===== config.mk =====
export PLATFORM = ihp-sg13g2
export DESIGN_NAME = csa_accumulator
export DESIGN_NICKNAME = d
export VERILOG_FILES = /design/src/rtl/csa_accumulator.sv
export SDC_FILE = /design/constraint.sdc
export NUM_CORES = 1
export LEC_CHECK = 0
export BUFFER_PORTS_ARGS = -buffer_cell sg13g2_buf_2
export CORE_UTILIZATION = 61
export DETAILED_ROUTE_END_ITERATION = 10
export PLACE_DENSITY = 0.9
export SYNTH_ARGS = -nofsm -noshare
export SYNTH_HDL_FRONTEND = slang
export SYNTH_SLANG_ARGS = --single-unit

===== constraint.sdc =====
create_clock -name clk -period 6.56 [get_ports clk]
set_input_delay 1.312 -clock clk [delete_from_list [all_inputs] [get_ports clk]]
set_output_delay 1.312 -clock clk [all_outputs]
set_load 0.02 [all_outputs]

===== src/rtl/csa_accumulator.sv =====
// Streaming accumulator built on a BLOCK-grouped carry-skip adder, with a sticky overflow flag and a saturating beat count.
// Optional macro ACC_SATURATE_EN clamps the sum to all-ones after the first carry-out of a group.
module csa_accumulator #(
  parameter int WIDTH = 32,
  parameter int BLOCK = 4
) (
  input  logic             clk,
  input  logic             rst_n,
  input  logic             in_valid,
  input  logic [WIDTH-1:0] in_data,
  input  logic             in_last,
  output logic             in_ready,
  output logic             out_valid,
  input  logic             out_ready,
  output logic [WIDTH-1:0] out_sum,
  output logic             out_cout,
  output logic [7:0]       out_count
);

  typedef enum logic {ACC, DONE} state_t;

  state_t           state_q;
  logic [WIDTH-1:0] acc_q, acc_d;
  logic             ovf_q, ovf_d;
  logic [7:0]       cnt_q, cnt_d;
  logic             in_ready_q, out_valid_q;

  logic [WIDTH-1:0] sum_w;
  logic             add_cout;
  logic             rip_c, grp_p, grp_cin;

  // Each group ripples internally; a fully-propagating group forwards its carry-in straight through.
  always_comb begin
    sum_w   = '0;
    rip_c   = 1'b0;
    grp_p   = 1'b1;
    grp_cin = 1'b0;
    for (int g = 0; g < WIDTH / BLOCK; g++) begin
      rip_c = grp_cin;
      grp_p = 1'b1;
      for (int b = 0; b < BLOCK; b++) begin
        sum_w[g*BLOCK+b] = acc_q[g*BLOCK+b] ^ in_data[g*BLOCK+b] ^ rip_c;
        rip_c = (acc_q[g*BLOCK+b] & in_data[g*BLOCK+b]) |
                ((acc_q[g*BLOCK+b] ^ in_data[g*BLOCK+b]) & rip_c);
        grp_p = grp_p & (acc_q[g*BLOCK+b] ^ in_data[g*BLOCK+b]);
      end
      grp_cin = grp_p ? grp_cin : rip_c;
    end
    add_cout = grp_cin;
  end

  always_comb begin
    ovf_d = ovf_q | add_cout;
    cnt_d = (cnt_q == 8'hFF) ? cnt_q : cnt_q + 8'd1;
`ifdef ACC_SATURATE_EN
    acc_d = (ovf_q || add_cout) ? {WIDTH{1'b1}} : sum_w;
`else
    acc_d = sum_w;
`endif
  end

  always_ff @(posedge clk) begin
    if (!rst_n) begin
      state_q     <= ACC;
      acc_q       <= '0;
      ovf_q       <= 1'b0;
      cnt_q       <= '0;
      in_ready_q  <= 1'b1;
      out_valid_q <= 1'b0;
    end else begin
      case (state_q)
        ACC: begin
          if (in_valid && in_ready_q) begin
            acc_q <= acc_d;
            ovf_q <= ovf_d;
            cnt_q <= cnt_d;
            if (in_last) begin
              state_q     <= DONE;
              in_ready_q  <= 1'b0;
              out_valid_q <= 1'b1;
            end
          end
        end
        DONE: begin
          if (out_ready && out_valid_q) begin
            state_q     <= ACC;
            acc_q       <= '0;
            ovf_q       <= 1'b0;
            cnt_q       <= '0;
            in_ready_q  <= 1'b1;
            out_valid_q <= 1'b0;
          end
        end
        default: begin
          state_q     <= ACC;
          in_ready_q  <= 1'b1;
          out_valid_q <= 1'b0;
        end
      endcase
    end
  end

  assign in_ready  = in_ready_q;
  assign out_valid = out_valid_q;
  assign out_sum   = acc_q;
  assign out_cout  = ovf_q;
  assign out_count = cnt_q;

endmodule


# After elaboration in Yosys (flattened, before gate mapping)
# Cells that the tools add are included.
# word_totals
ff_bits	44
input_bits	37
out_inout_bits	43
word_cells	229
# classes
add_sub_neg	1
n_eq_ne	5
mux	29
bitwise	183
n_reduce_logical	5
# op_table
cell	n
1-bit AND	87
32-bit two-way mux	2
32-bit case mux with 2 select lines	1
1-bit bitwise XOR	63
1-bit OR	32
8-bit two-way mux	3
1-bit two-way mux	18
8-bit case mux with 2 select lines	1
8-bit by 1-bit adder with 8-bit output, second input constant	1
8-bit == test, second input constant	1
1-bit case mux with 2 select lines	4
2-bit inequality test, second input constant	3
3-bit AND reduction	2
1-bit logical AND	2
2-bit by 1-bit inequality test with 1-bit output, second input constant	1
2-bit AND reduction	1
1-bit inverter	1

# Logic depth before layout (Yosys ltp)
# Gate-level depths: netlist of run 1.
# logic_depth
ltp_word	74
mapped_depth	14
depth_no_buf	13

# Worst setup path before layout of run 1
# Ideal clock, no wire load.
# synth_path
path_type	input to register
from	input in_data[2]
to	register acc_q[30] (netlist: out_sum[30])
setup_time_ns	0.118
arrival_ns	2.849
slack_ns	3.593
path_stages	13
n_path_buf	0
cell_sequence	nand2_2 > a221oi_1 > a21oi_2 > nor4_2 > nor4_2 > nor3_1 > nor3_2 > nand3_1 > nand3_1 > o21ai_1 > xor2_1 > a21o_2 > and3_1
# synth_via
elab_chain_cells	67
elab_cells_between_ends	70
# synth_lines
item	line	rtl
from (decl)	10	input logic [WIDTH-1:0] in_data,
1-bit bitwise XOR	44, 45	
1-bit AND	44	((acc_q[g*BLOCK+b] ^ in_data[g*BLOCK+b]) & rip_c);
1-bit OR	43	rip_c = (acc_q[g*BLOCK+b] & in_data[g*BLOCK+b]) |
1-bit AND	44	
1-bit OR	43	
1-bit two-way mux *	47	grp_cin = grp_p ? grp_cin : rip_c;
1-bit AND	44	
1-bit OR	43	
(+51 left out)	--	
1-bit two-way mux *	47	
1-bit AND *	44	
1-bit OR *	43	
1-bit AND *	44	
1-bit OR *	43	
1-bit bitwise XOR *	42	sum_w[g*BLOCK+b] = acc_q[g*BLOCK+b] ^ in_data[g*BLOCK+b] ^ rip_c;
32-bit two-way mux *	73	if (in_valid && in_ready_q) begin
32-bit case mux with 2 select lines *	71	case (state_q)
to (signal assigned)	65	acc_q <= '0;
to (signal assigned)	74	acc_q <= acc_d;
to (signal assigned)	87	acc_q <= '0;
to (decl)	23	logic [WIDTH-1:0] acc_q, acc_d;
# Mark *: on every way between the ends. The rest lies on a longest branch, timed or not. The select of a mux whose other input is x is not followed.
# A chain may end at the register's enable or synchronous reset.

# Final worst setup path of run 1
# layout_path
from	input in_data[14]
to	register ovf_q (netlist: out_cout)
# layout_via
elab_chain_cells	45
elab_cells_between_ends	48
# layout_lines
item	line	rtl
1-bit bitwise XOR	44, 45	
1-bit AND	44	
1-bit OR	43	
1-bit AND	44	
1-bit OR	43	
1-bit two-way mux *	47	
1-bit AND	44	
1-bit OR	43	
(+29 left out)	--	
1-bit AND	44	
1-bit OR	43	
1-bit AND	44	
1-bit OR	43	
1-bit two-way mux *	47	
1-bit OR *	53	ovf_d = ovf_q | add_cout;
1-bit two-way mux *	73	
1-bit case mux with 2 select lines *	71	
to (signal assigned)	75	ovf_q <= ovf_d;
to (decl)	24	logic ovf_q, ovf_d;
# Marked as above.

==> reports/summary.txt, run 1 <==
Status: finished, final reports clean
IO buf count: 79
Non-filler cells, final: 623
Global-route layer with the greatest usage: Metal2
Finished Cell Area: 7490 sq um
Number of diodes: 0
Min-delay src: out_count[7]$_SDFFE_PN0P_
First DRT Iteration DRCs: 314
Critical Path End Type: register
Pin slew with the least headroom to its limit: 315 ps
CTS H-tree depth: 3
FP Rows: 26
CTS clock-pin slew for the worst setup and hold paths: 50 ps
CP Class: input port to register
#FFs+latches synth: 44
Placed cell count: 610
Core Area: 10,000 sq um
Clock Latency Late Sink: 240 ps
Filler Cell Count: 528
Netlist cell types: 38
Post-layout nets: 658
DR vias: 3,765
Post-CTS Repair Setup Buffers: 0
DP HPWL: 10.8 mm
Post-route DRC: 0
Lkg Pwr: 184 nW
Metal3 WL: 5.69 mm
Root Driver: buf_4
ANT nets after route: 0
Die Y: 137 microns
Vias per cell: 6.04
Relative slew slack: 0.874
Total power after layout: 690 uW
Overall Global Routing Usage: 0.0973
I/O pin count: 80
R2R cell count: 13
Placed inst area: 7340 sq um
Reg-to-reg startpoint: out_sum[13]$_SDFFE_PN0P_
Initial Utilization: 0.635
Die span in x: 137 microns
Share of cells above drive strength 1: 0.161
Synth warnings: 1
Initial antenna violation count: 0
Die ar.: 18,800 sq um
Hold WC Path Type: register to register
Final hold slack: 315 ps
Peak VDD IR: 763 uV
Hold path depth: 2
GR Util Metal3: 0.143
Max Freq: 318 MHz
TNS Setup: 0 ps
Routed length on Metal4: 695 microns
Metal4 Usage GRT: 0.00269
Wl on Metal2: 7.05 mm
Worst-path fanout max: 5
Synthesized area: 6350 sq um
Final Worst Setup Slack: 3410 ps
GP Congestion: 0.537
Pre-CTS setup slack: 3200 ps
Well Taps: 0
Final Hold Fails: 0
Crit start category: input port
Global route total overflow: 0
Syn-to-layout area delta: 17.8%
Reg2reg setup slack: 4320 ps
Mean post-synth cell area: 13.0 sq um
Pin count of the biggest net entering global routing: 9
Register area share after synthesis: 0.339
Reg2reg end: out_cout$_SDFFE_PN0P_
First-pass GRT wire length: 21.7 mm
Drt wl/cell: 21.6 microns
Vias in the first global route: 3,555
Post-CTS Hold Buffers: 0
Pwr Density: 92.1 nW/um^2
RSZ-0062 raised after global routing: no
Max-fanout violation count: 0
TritonCTS clock tree: built
Crit path DAT: 3270 ps
Clock skew: 13.4 ps
CTS sink count: 44
CTS buffer count: 9
# setup viols final: 0
Tcrit/Tclk final: 0.480
Global Route Metal2 Usage: 0.259
Synth Instances: 490
Req. time, crit path: 6680 ps
Pins Over Slew Limit: 0
Hold Path Sink: out_count[7]$_SDFFE_PN0P_
Max-cap viol count: 0
DRT Wirelength: 13.4 mm
Clock Tree Buf Depth: 2
Final worst path period need: 3150 ps
PostCTS Resize Cnt: 0
Drt first pass iters: 5
Fin util: 0.749
## cell usage after synthesis, drive strengths merged
cell type  instances  area, sq um
nor2              93          679
o21ai             45          408
dfrbpq            44         2160
nand2             39          287
a22oi             30          325
a21oi             29          274
nor3              24          225
buf               23          200
inv               22          122
nand3             20          181
a21o              18          230
xor2              16          232
xnor2             12          174
and2              11         99.8
nand4              9         98.0
nor2b              8         72.6
or2                8         74.4
or3                7         90.7
nand2b             6         54.4
nor4               6         98.0
nand3b             5         63.5
a221oi             4         58.1
and3               3         38.1
and4               3         43.5
or4                3         43.5
mux2               1         18.1
tiehi              1         7.26
## sequential cells by signal, summed over array words and instances, names as in the netlist
signal / count
in_ready: 1
out_cout: 1
out_sum: 32
out_count: 8
out_valid: 1
state_q: 1
## final cells by class
| type | instances | area, sq um | area share |
|---|---|---|---|
| multi-input cells | 400 | 3870 | 0.517 |
| flip-flops and latches | 44 | 2160 | 0.288 |
| repair buffers | 100 | 869 | 0.116 |
| tie cells | 44 | 319 | 0.0426 |
| clock buffers | 9 | 131 | 0.0174 |
| inverters | 22 | 122 | 0.0162 |
| clock inverters | 4 | 21.8 | 0.00291 |
## worst max path at each step
stage,from,endpoint,slack (ps),depth (start not counted)
after global routing,in_data[14],out_sum[31]$_SDFFE_PN0P_,3270,14
after CTS,in_data[14],out_cout$_SDFFE_PN0P_,3450,14
after global placement,in_data[2],out_sum[30]$_SDFFE_PN0P_,3330,14
after detailed placement,in_data[14],out_cout$_SDFFE_PN0P_,3200,14
final,in_data[14],out_cout$_SDFFE_PN0P_,3410,14
after floorplan,in_data[2],out_sum[30]$_SDFFE_PN0P_,3590,13
## power by group
group          internal [mW]  total (mW)  switching (mW)
registers              0.389       0.408          0.0187
clock network         0.0524       0.118          0.0654
logic                 0.0640       0.164           0.100
## routing by layer
layer | part of all wire | vias to the layer above
Metal2 | 0.52 | 1649
Metal5 | 0.00037 | -
Metal3 | 0.42 | 148
Metal4 | 0.052 | 2
Metal1 | - | 1966
## kinds of logic after synthesis
group	count (synthesis)	share of synthesized area
other	1	0.00114
xor gates and xnor gates	28	0.0640
DFF	44	0.339
AOI/OAI and AO/OA	126	0.204
and+or+nand+nor	245	0.338
muxes	1	0.00286
buffers and inverters	45	0.0506
## critical path, cell delays in order
cell and delay [ps]:
buf_2 80, nor2_1 120, or3_1 140, a21oi_1 40, nand3b_1 240, nor4_2 260
nor3_1 110, nor3_2 120, nand3_1 160, and4_1 160, or4_1 170, a22oi_1 160
or3_1 150, a21oi_2 50
## cell usage in the layout, fill, tap and decap left out, drive strengths merged, types with 3 or more instances in the layout
cell and count:
and2 11, and4 3, nand3 20, nand2 39
buf 109, xor2 16, a21o 18, nor2 93
a22oi 30, nor3 24, o21ai 45, or4 3
dfrbpq 44, nand2b 6, nand3b 5, and3 3
a21oi 29, inv 26, nor2b 8, a221oi 4
tiehi 44, nor4 6, or3 7, xnor2 12
nand4 9, or2 8
No activity file was read; power rests on OpenSTA's default activity.
==> run 2, diff against run 1 <==
- ABC_AREA: not set -> 1
- CORE_UTILIZATION: 61 -> 55
- PLACE_DENSITY: 0.9 -> 0.85
- clock period: 6.56 -> 2.9 ns (I/O delays scaled with it)
==> run 2 against run 1 <==
Against the previous run: the flow now finishes with violations (negative setup slack); sequential share of layout area up 0.88 points; combinational power rose to 2.9 times the previous value; sequential cell count unchanged; wire length down 6.6%; power up 140%; largest power group unchanged.
==> reports/summary.txt, run 2 <==
Drt first pass iters: 5
Relative slew slack: 0.922
Largest family of logic cells by synthesized area: simple AND/OR/NAND/NOR gates
Mean post-synth cell area: 14.1 sq um
Register area share after synthesis: 0.422
Initial antenna violation count: 0
Most used cell, CP: nand2_2
Post-synthesis mux area share: 0
Number of flip-flops in the largest register: 32
Global route total overflow: 0
Failing checks: negative setup slack
Hold WC Path Type: register to register
Finished Cell Area: 7260 sq um
Max Freq: 271 MHz
TNS Setup: -5670 ps
Pin count of the biggest net entering global routing: 9
Crit path max-delay family: simple AND/OR/NAND/NOR gates
Syn-to-layout area delta: 42.2%
Most frequent cells in the layout: buf_1 (108), buf_2 (87), nand2_1 (70)
Total power after layout: 1.66 mW
# setup viols final: 12
Filler Cell Count: 393
First-pass GRT wire length: 22.1 mm
Final Worst Setup Slack: -788 ps
Post-layout nets: 643
Pins Over Slew Limit: 0
Crit start category: input port
Core Area: 9070 sq um
ANT nets after route: 0
CTS buffer count: 9
Overall Global Routing Usage: 0.111
Number of diodes: 0
Most instantiated cells after synthesis: nand2_1 (72), a21oi_1 (67), nand2_2 (60), dfrbpq_1 (44), o21ai_1 (34)
Multi-input logic area: 2830 sq um
Critical Path End Type: register
Clock Tree Buf Depth: 2
CTS sink count: 44
Fin util: 0.801
RSZ-0062 raised after global routing: yes
Root Driver: buf_4
Compound-Gate Fraction of Synth Area: 0.185
Vias per cell: 5.34
Max-fanout violation count: 0
Commonest non-fill, non-tap cell in the layout: buf_1
Most frequent cell after synthesis: nand2_1
Lkg Pwr: 165 nW
Top cells by area, synth: dfrbpq_1 (42%), nand2_2 (13%), a21oi_1 (12%)
Critical path's slowest cell: o21ai_1
Pin slew with the least headroom to its limit: 196 ps
IO buf count: 79
Synth warnings: 1
DR vias: 3,247
Req. time, crit path: 3000 ps
Clock skew: 5.21 ps
GP Congestion: 0.518
Die span in x: 131 microns
Top-area cell type share of the netlist area: 0.422
DRT Wirelength: 12.6 mm
TritonCTS clock tree: built
Clock Latency Late Sink: 220 ps
Xor and xnor fraction of the mapped netlist area: 0.0853
Vias in the first global route: 3,575
Die Y: 131 microns
First DRT Iteration DRCs: 184
Peak VDD IR: 3550 uV
I/O pin count: 80
#FFs+latches synth: 44
Synth Instances: 361
Crit path largest cell delay: 90 ps
Initial Utilization: 0.563
Final worst path period need: 3690 ps
Placed inst area: 6560 sq um
CTS clock-pin slew for the worst setup and hold paths: 40 ps
Worst path bufs/invs: 2
Max-cap viol count: 0
Synth area leader: dfrbpq_1
Status: complete, but fails checks
Synthesized area: 5110 sq um
Primary FF master, synth: dfrbpq_1
DP HPWL: 8.35 mm
Fraction of the mapped netlist area in simple logic gates: 0.280
Final Hold Fails: 0
Share of cells above drive strength 1: 0.276
CP Class: input port to register
Netlist cell types: 19
Worst-path fanout max: 3
Crit path DAT: 3780 ps
Register area: 2160 sq um
Tcrit/Tclk final: 1.27
FP Rows: 25
Post-route DRC: 0
Die ar.: 17,300 sq um
Drt wl/cell: 20.7 microns
Well Taps: 0
CTS H-tree depth: 3
Pwr Density: 228 nW/um^2
-- run 2: metrics by stage --
| step | worst slack (ps) | cells | hold WS [ps] |
|---|---|---|---|
| final | -788 | 608 | 305 |
| after global routing | -1070 | 608 | 312 |
| after CTS | -624 | 683 | 306 |
| after detailed placement | -891 | 542 | 291 |
| after global placement | -725 | 542 | 288 |
| after floorplan | -843 | 404 | 275 |
-- run 2: tightest hold or removal path, cell delays in order, from the launching register on --
cell and delay, ps:
dfrbpq_1 180, nand3_1 40, nand2_1 50
-- run 2: final timing paths --
path | from | to | slack, ps | cells past startpoint
max | in_data[1] | out_sum[30]$_SDFFE_PN0P_ | -790 | 63
min | state_q$_SDFF_PN0_ | state_q$_SDFF_PN0_ | 300 | 2
max reg2reg | out_sum[1]$_SDFFE_PN0P_ | out_sum[30]$_SDFFE_PN0P_ | -600 | 62
min reg2reg | state_q$_SDFF_PN0_ | state_q$_SDFF_PN0_ | 300 | 2
-- run 2: per-layer routing --
layer	GRT usage	wire [microns]	vias to the layer above	part of all wire
Metal1	-	-	1686	-
Metal2	0.313	7040	1427	0.56
Metal3	0.139	4570	134	0.36
Metal5	0	0	-	0
Metal4	0.0194	952	0	0.076
-- run 2: final cells by class --
class,count,area share
Multi-Input combinational cell,294,0.390
Sequential cell,44,0.297
Timing Repair Buffer,200,0.239
Tie cell,44,0.0440
Clock buffer,9,0.0180
Inverter,13,0.00999
Clock inverter,4,0.00300
-- run 2: kinds of logic after synthesis --
kind of cell | Yosys count
AND/OR/NAND/NOR | 161
buffers and inverters | 22
AO/OA/AOI/OAI | 103
other | 1
flip-flops | 44
XOR/XNOR | 30
-- run 2: repair_timing --
action / CTS / global route
endpoints found under the setup margin: 9 / 16
hold buffers: 0 / 0
resized for setup: 7 / 21
pin swaps: 4 / 11
setup buffers: 128 / 6
-- run 2: report_power, final --
group	internal, mW	switching (mW)	total [mW]
combinational	0.202	0.269	0.471
clock	0.118	0.135	0.253
sequential	0.895	0.0389	0.934
total	1.22	0.443	1.66
==> run 3, diff against run 2 <==
- ABC_CLOCK_PERIOD_IN_PS: not set -> 2900
- BUFFER_PORTS_ARGS: -buffer_cell sg13g2_buf_2 -> -buffer_cell sg13g2_buf_4
- TNS_END_PERCENT: not set -> 30
==> run 3 against run 2 <==
Against the previous run: the flow still finishes with violations (negative setup slack); clock skew up 1.5 ps; clock power up 2%; sequential share of layout area shrank 1.8 points; non-clock buffer count rose by 9; design area is 6.3% higher; worst hold slack better by 22 ps; clock-buffer cell count did not move; largest cell class unchanged.
==> reports/summary.txt, run 3 (synthesized netlist as in run 2, its figures left out) <==
Max Freq: 270 MHz
Non-filler cells, final: 617
CTS buffer count: 9
Number of diodes: 0
Clock Power Share: 0.151
Share of cells above drive strength 1: 0.274
Drt wl/cell: 21.1 microns
Root Driver: buf_4
Core Area: 9070 sq um
CP Class: input port to register
Number of flip-flops in the largest register: 32
Net Sw Power: 455 uW
Most used cell, CP: nand2_2
TNS Setup: -6140 ps
Global route total overflow: 0
DP HPWL: 8.66 mm
RSZ-0062 raised after global routing: yes
Post-route DRC: 0
IO buf count: 79
Clock skew: 6.67 ps
Final Hold Fails: 0
Tcrit/Tclk final: 1.28
Hold WC Path Type: register to register
Clock Latency Late Sink: 230 ps
Filler Cell Count: 332
Final Worst Setup Slack: -800 ps
# setup viols final: 13
Clock Tree Buf Depth: 2
Sw Share: 0.267
Die ar.: 17,300 sq um
CTS clock-pin slew for the worst setup and hold paths: 50 ps
Vias per cell: 5.34
Most frequent cells in the layout: buf_1 (116), buf_4 (86), nand2_1 (70)
Crit start category: input port
Pwr Density: 221 nW/um^2
Pins Over Slew Limit: 0
Initial antenna violation count: 0
Placed cell count: 542
FP Rows: 25
Lkg Pwr: 153 nW
First-pass GRT wire length: 20.7 mm
DRT Wirelength: 13.0 mm
Crit path max-delay family: buffers and inverters
Die Y: 131 microns
Crit path DAT: 3810 ps
Total power after layout: 1.71 mW
Syn-to-layout area delta: 51.2%
Pin count of the biggest net entering global routing: 9
Critical Path End Type: register
Drt first pass iters: 4
CTS H-tree depth: 3
Max-cap viol count: 0
P_int: 1.25 mW
Final worst path period need: 3700 ps
First DRT Iteration DRCs: 281
Max-fanout violation count: 0
GP Congestion: 0.514
Sequential Power Share: 0.549
Die span in x: 131 microns
Crit path largest cell delay: 140 ps
Overall Global Routing Usage: 0.106
Post-layout nets: 652
I/O pin count: 80
TritonCTS clock tree: built
Pin slew with the least headroom to its limit: 267 ps
Req. time, crit path: 3010 ps
Status: complete, but fails checks
Vias in the first global route: 3,264
Power share of the combinational group: 0.300
Failing checks: negative setup slack
Peak VDD IR: 5330 uV
Initial Utilization: 0.563
ANT nets after route: 0
Worst-path fanout max: 2
Commonest non-fill, non-tap cell in the layout: buf_1
Relative slew slack: 0.894
Post-CTS Hold Buffers: 0
DR vias: 3,294
Well Taps: 0
CTS sink count: 44
Worst path bufs/invs: 22
Critical path's slowest cell: o21ai_1
run 3: cell count changes in the layout (fill, tap and decap cells not counted), sizes merged:
cell | previous run | this run
buf | 209 | 218
run 3: worst paths after layout:
| check | start | end | slack [ps] | cells after the start |
|---|---|---|---|---|
| max reg2reg | out_sum[1]$_SDFFE_PN0P_ | out_sum[17]$_SDFFE_PN0P_ | -630 | 56 |
| max | in_data[0] | out_sum[17]$_SDFFE_PN0P_ | -800 | 57 |
| min reg2reg | state_q$_SDFF_PN0_ | state_q$_SDFF_PN0_ | 330 | 2 |
| min | state_q$_SDFF_PN0_ | state_q$_SDFF_PN0_ | 330 | 2 |
run 3: layout make-up:
| class | count | area (sq um) | share of cell area |
|---|---|---|---|
| sequential | 44 | 2160 | 0.279 |
| multi-input combinational | 294 | 2830 | 0.367 |
| clock buffer | 9 | 131 | 0.0169 |
| inverter | 13 | 72.6 | 0.00940 |
| timing repair buffer | 209 | 2190 | 0.284 |
| tie | 44 | 319 | 0.0414 |
| clock inverter | 4 | 21.8 | 0.00282 |
run 3: power by group through the flow:
stage          logic (mW)  registers (mW)  clock network, mW
6_report            0.512           0.936              0.257
5_1_grt             0.556           0.941              0.290
4_1_cts             0.489           0.934              0.265
3_5_place_dp        0.421           0.945                  0
3_3_place_gp        0.405           0.942                  0
2_1_floorplan       0.204           0.970                  0
run 3: repair_timing:
item	CTS	global route
pin swaps	2	8
endpoints found under the setup margin	9	16
setup buffers	83	28
gates resized for setup	3	20
gates cloned	0	0
run 3: worst reg2reg max path: cells and delay by family (launching register included):
kind	cells	stage delay [ps]
AO/OA/AOI/OAI	4	360
AND/OR/NAND/NOR	31	1430
flip-flops	1	230
buffers and inverters	21	1410
run 3: through the flow:
| step | setup slack (ps) | hold WS (ps) | area (sq um) | utilization |
|---|---|---|---|---|
| 6_report | -800 | 326 | 7720 | 0.851 |
| 5_1_grt | -1090 | 341 | 7720 | 0.851 |
| 4_1_cts | -567 | 327 | 7770 | 0.856 |
| 3_5_place_dp | -852 | 315 | 7000 | 0.771 |
| 3_3_place_gp | -731 | 286 | 7000 | 0.771 |
| 2_1_floorplan | -843 | 275 | 5420 | - |
run 3: layer usage:
layer	global-route usage	wire length, microns	up-vias
Metal1	-	-	1696
Metal2	0.302	7370	1448
Metal3	0.132	4710	150
Metal4	0.0137	916	0
Metal5	0	0	-
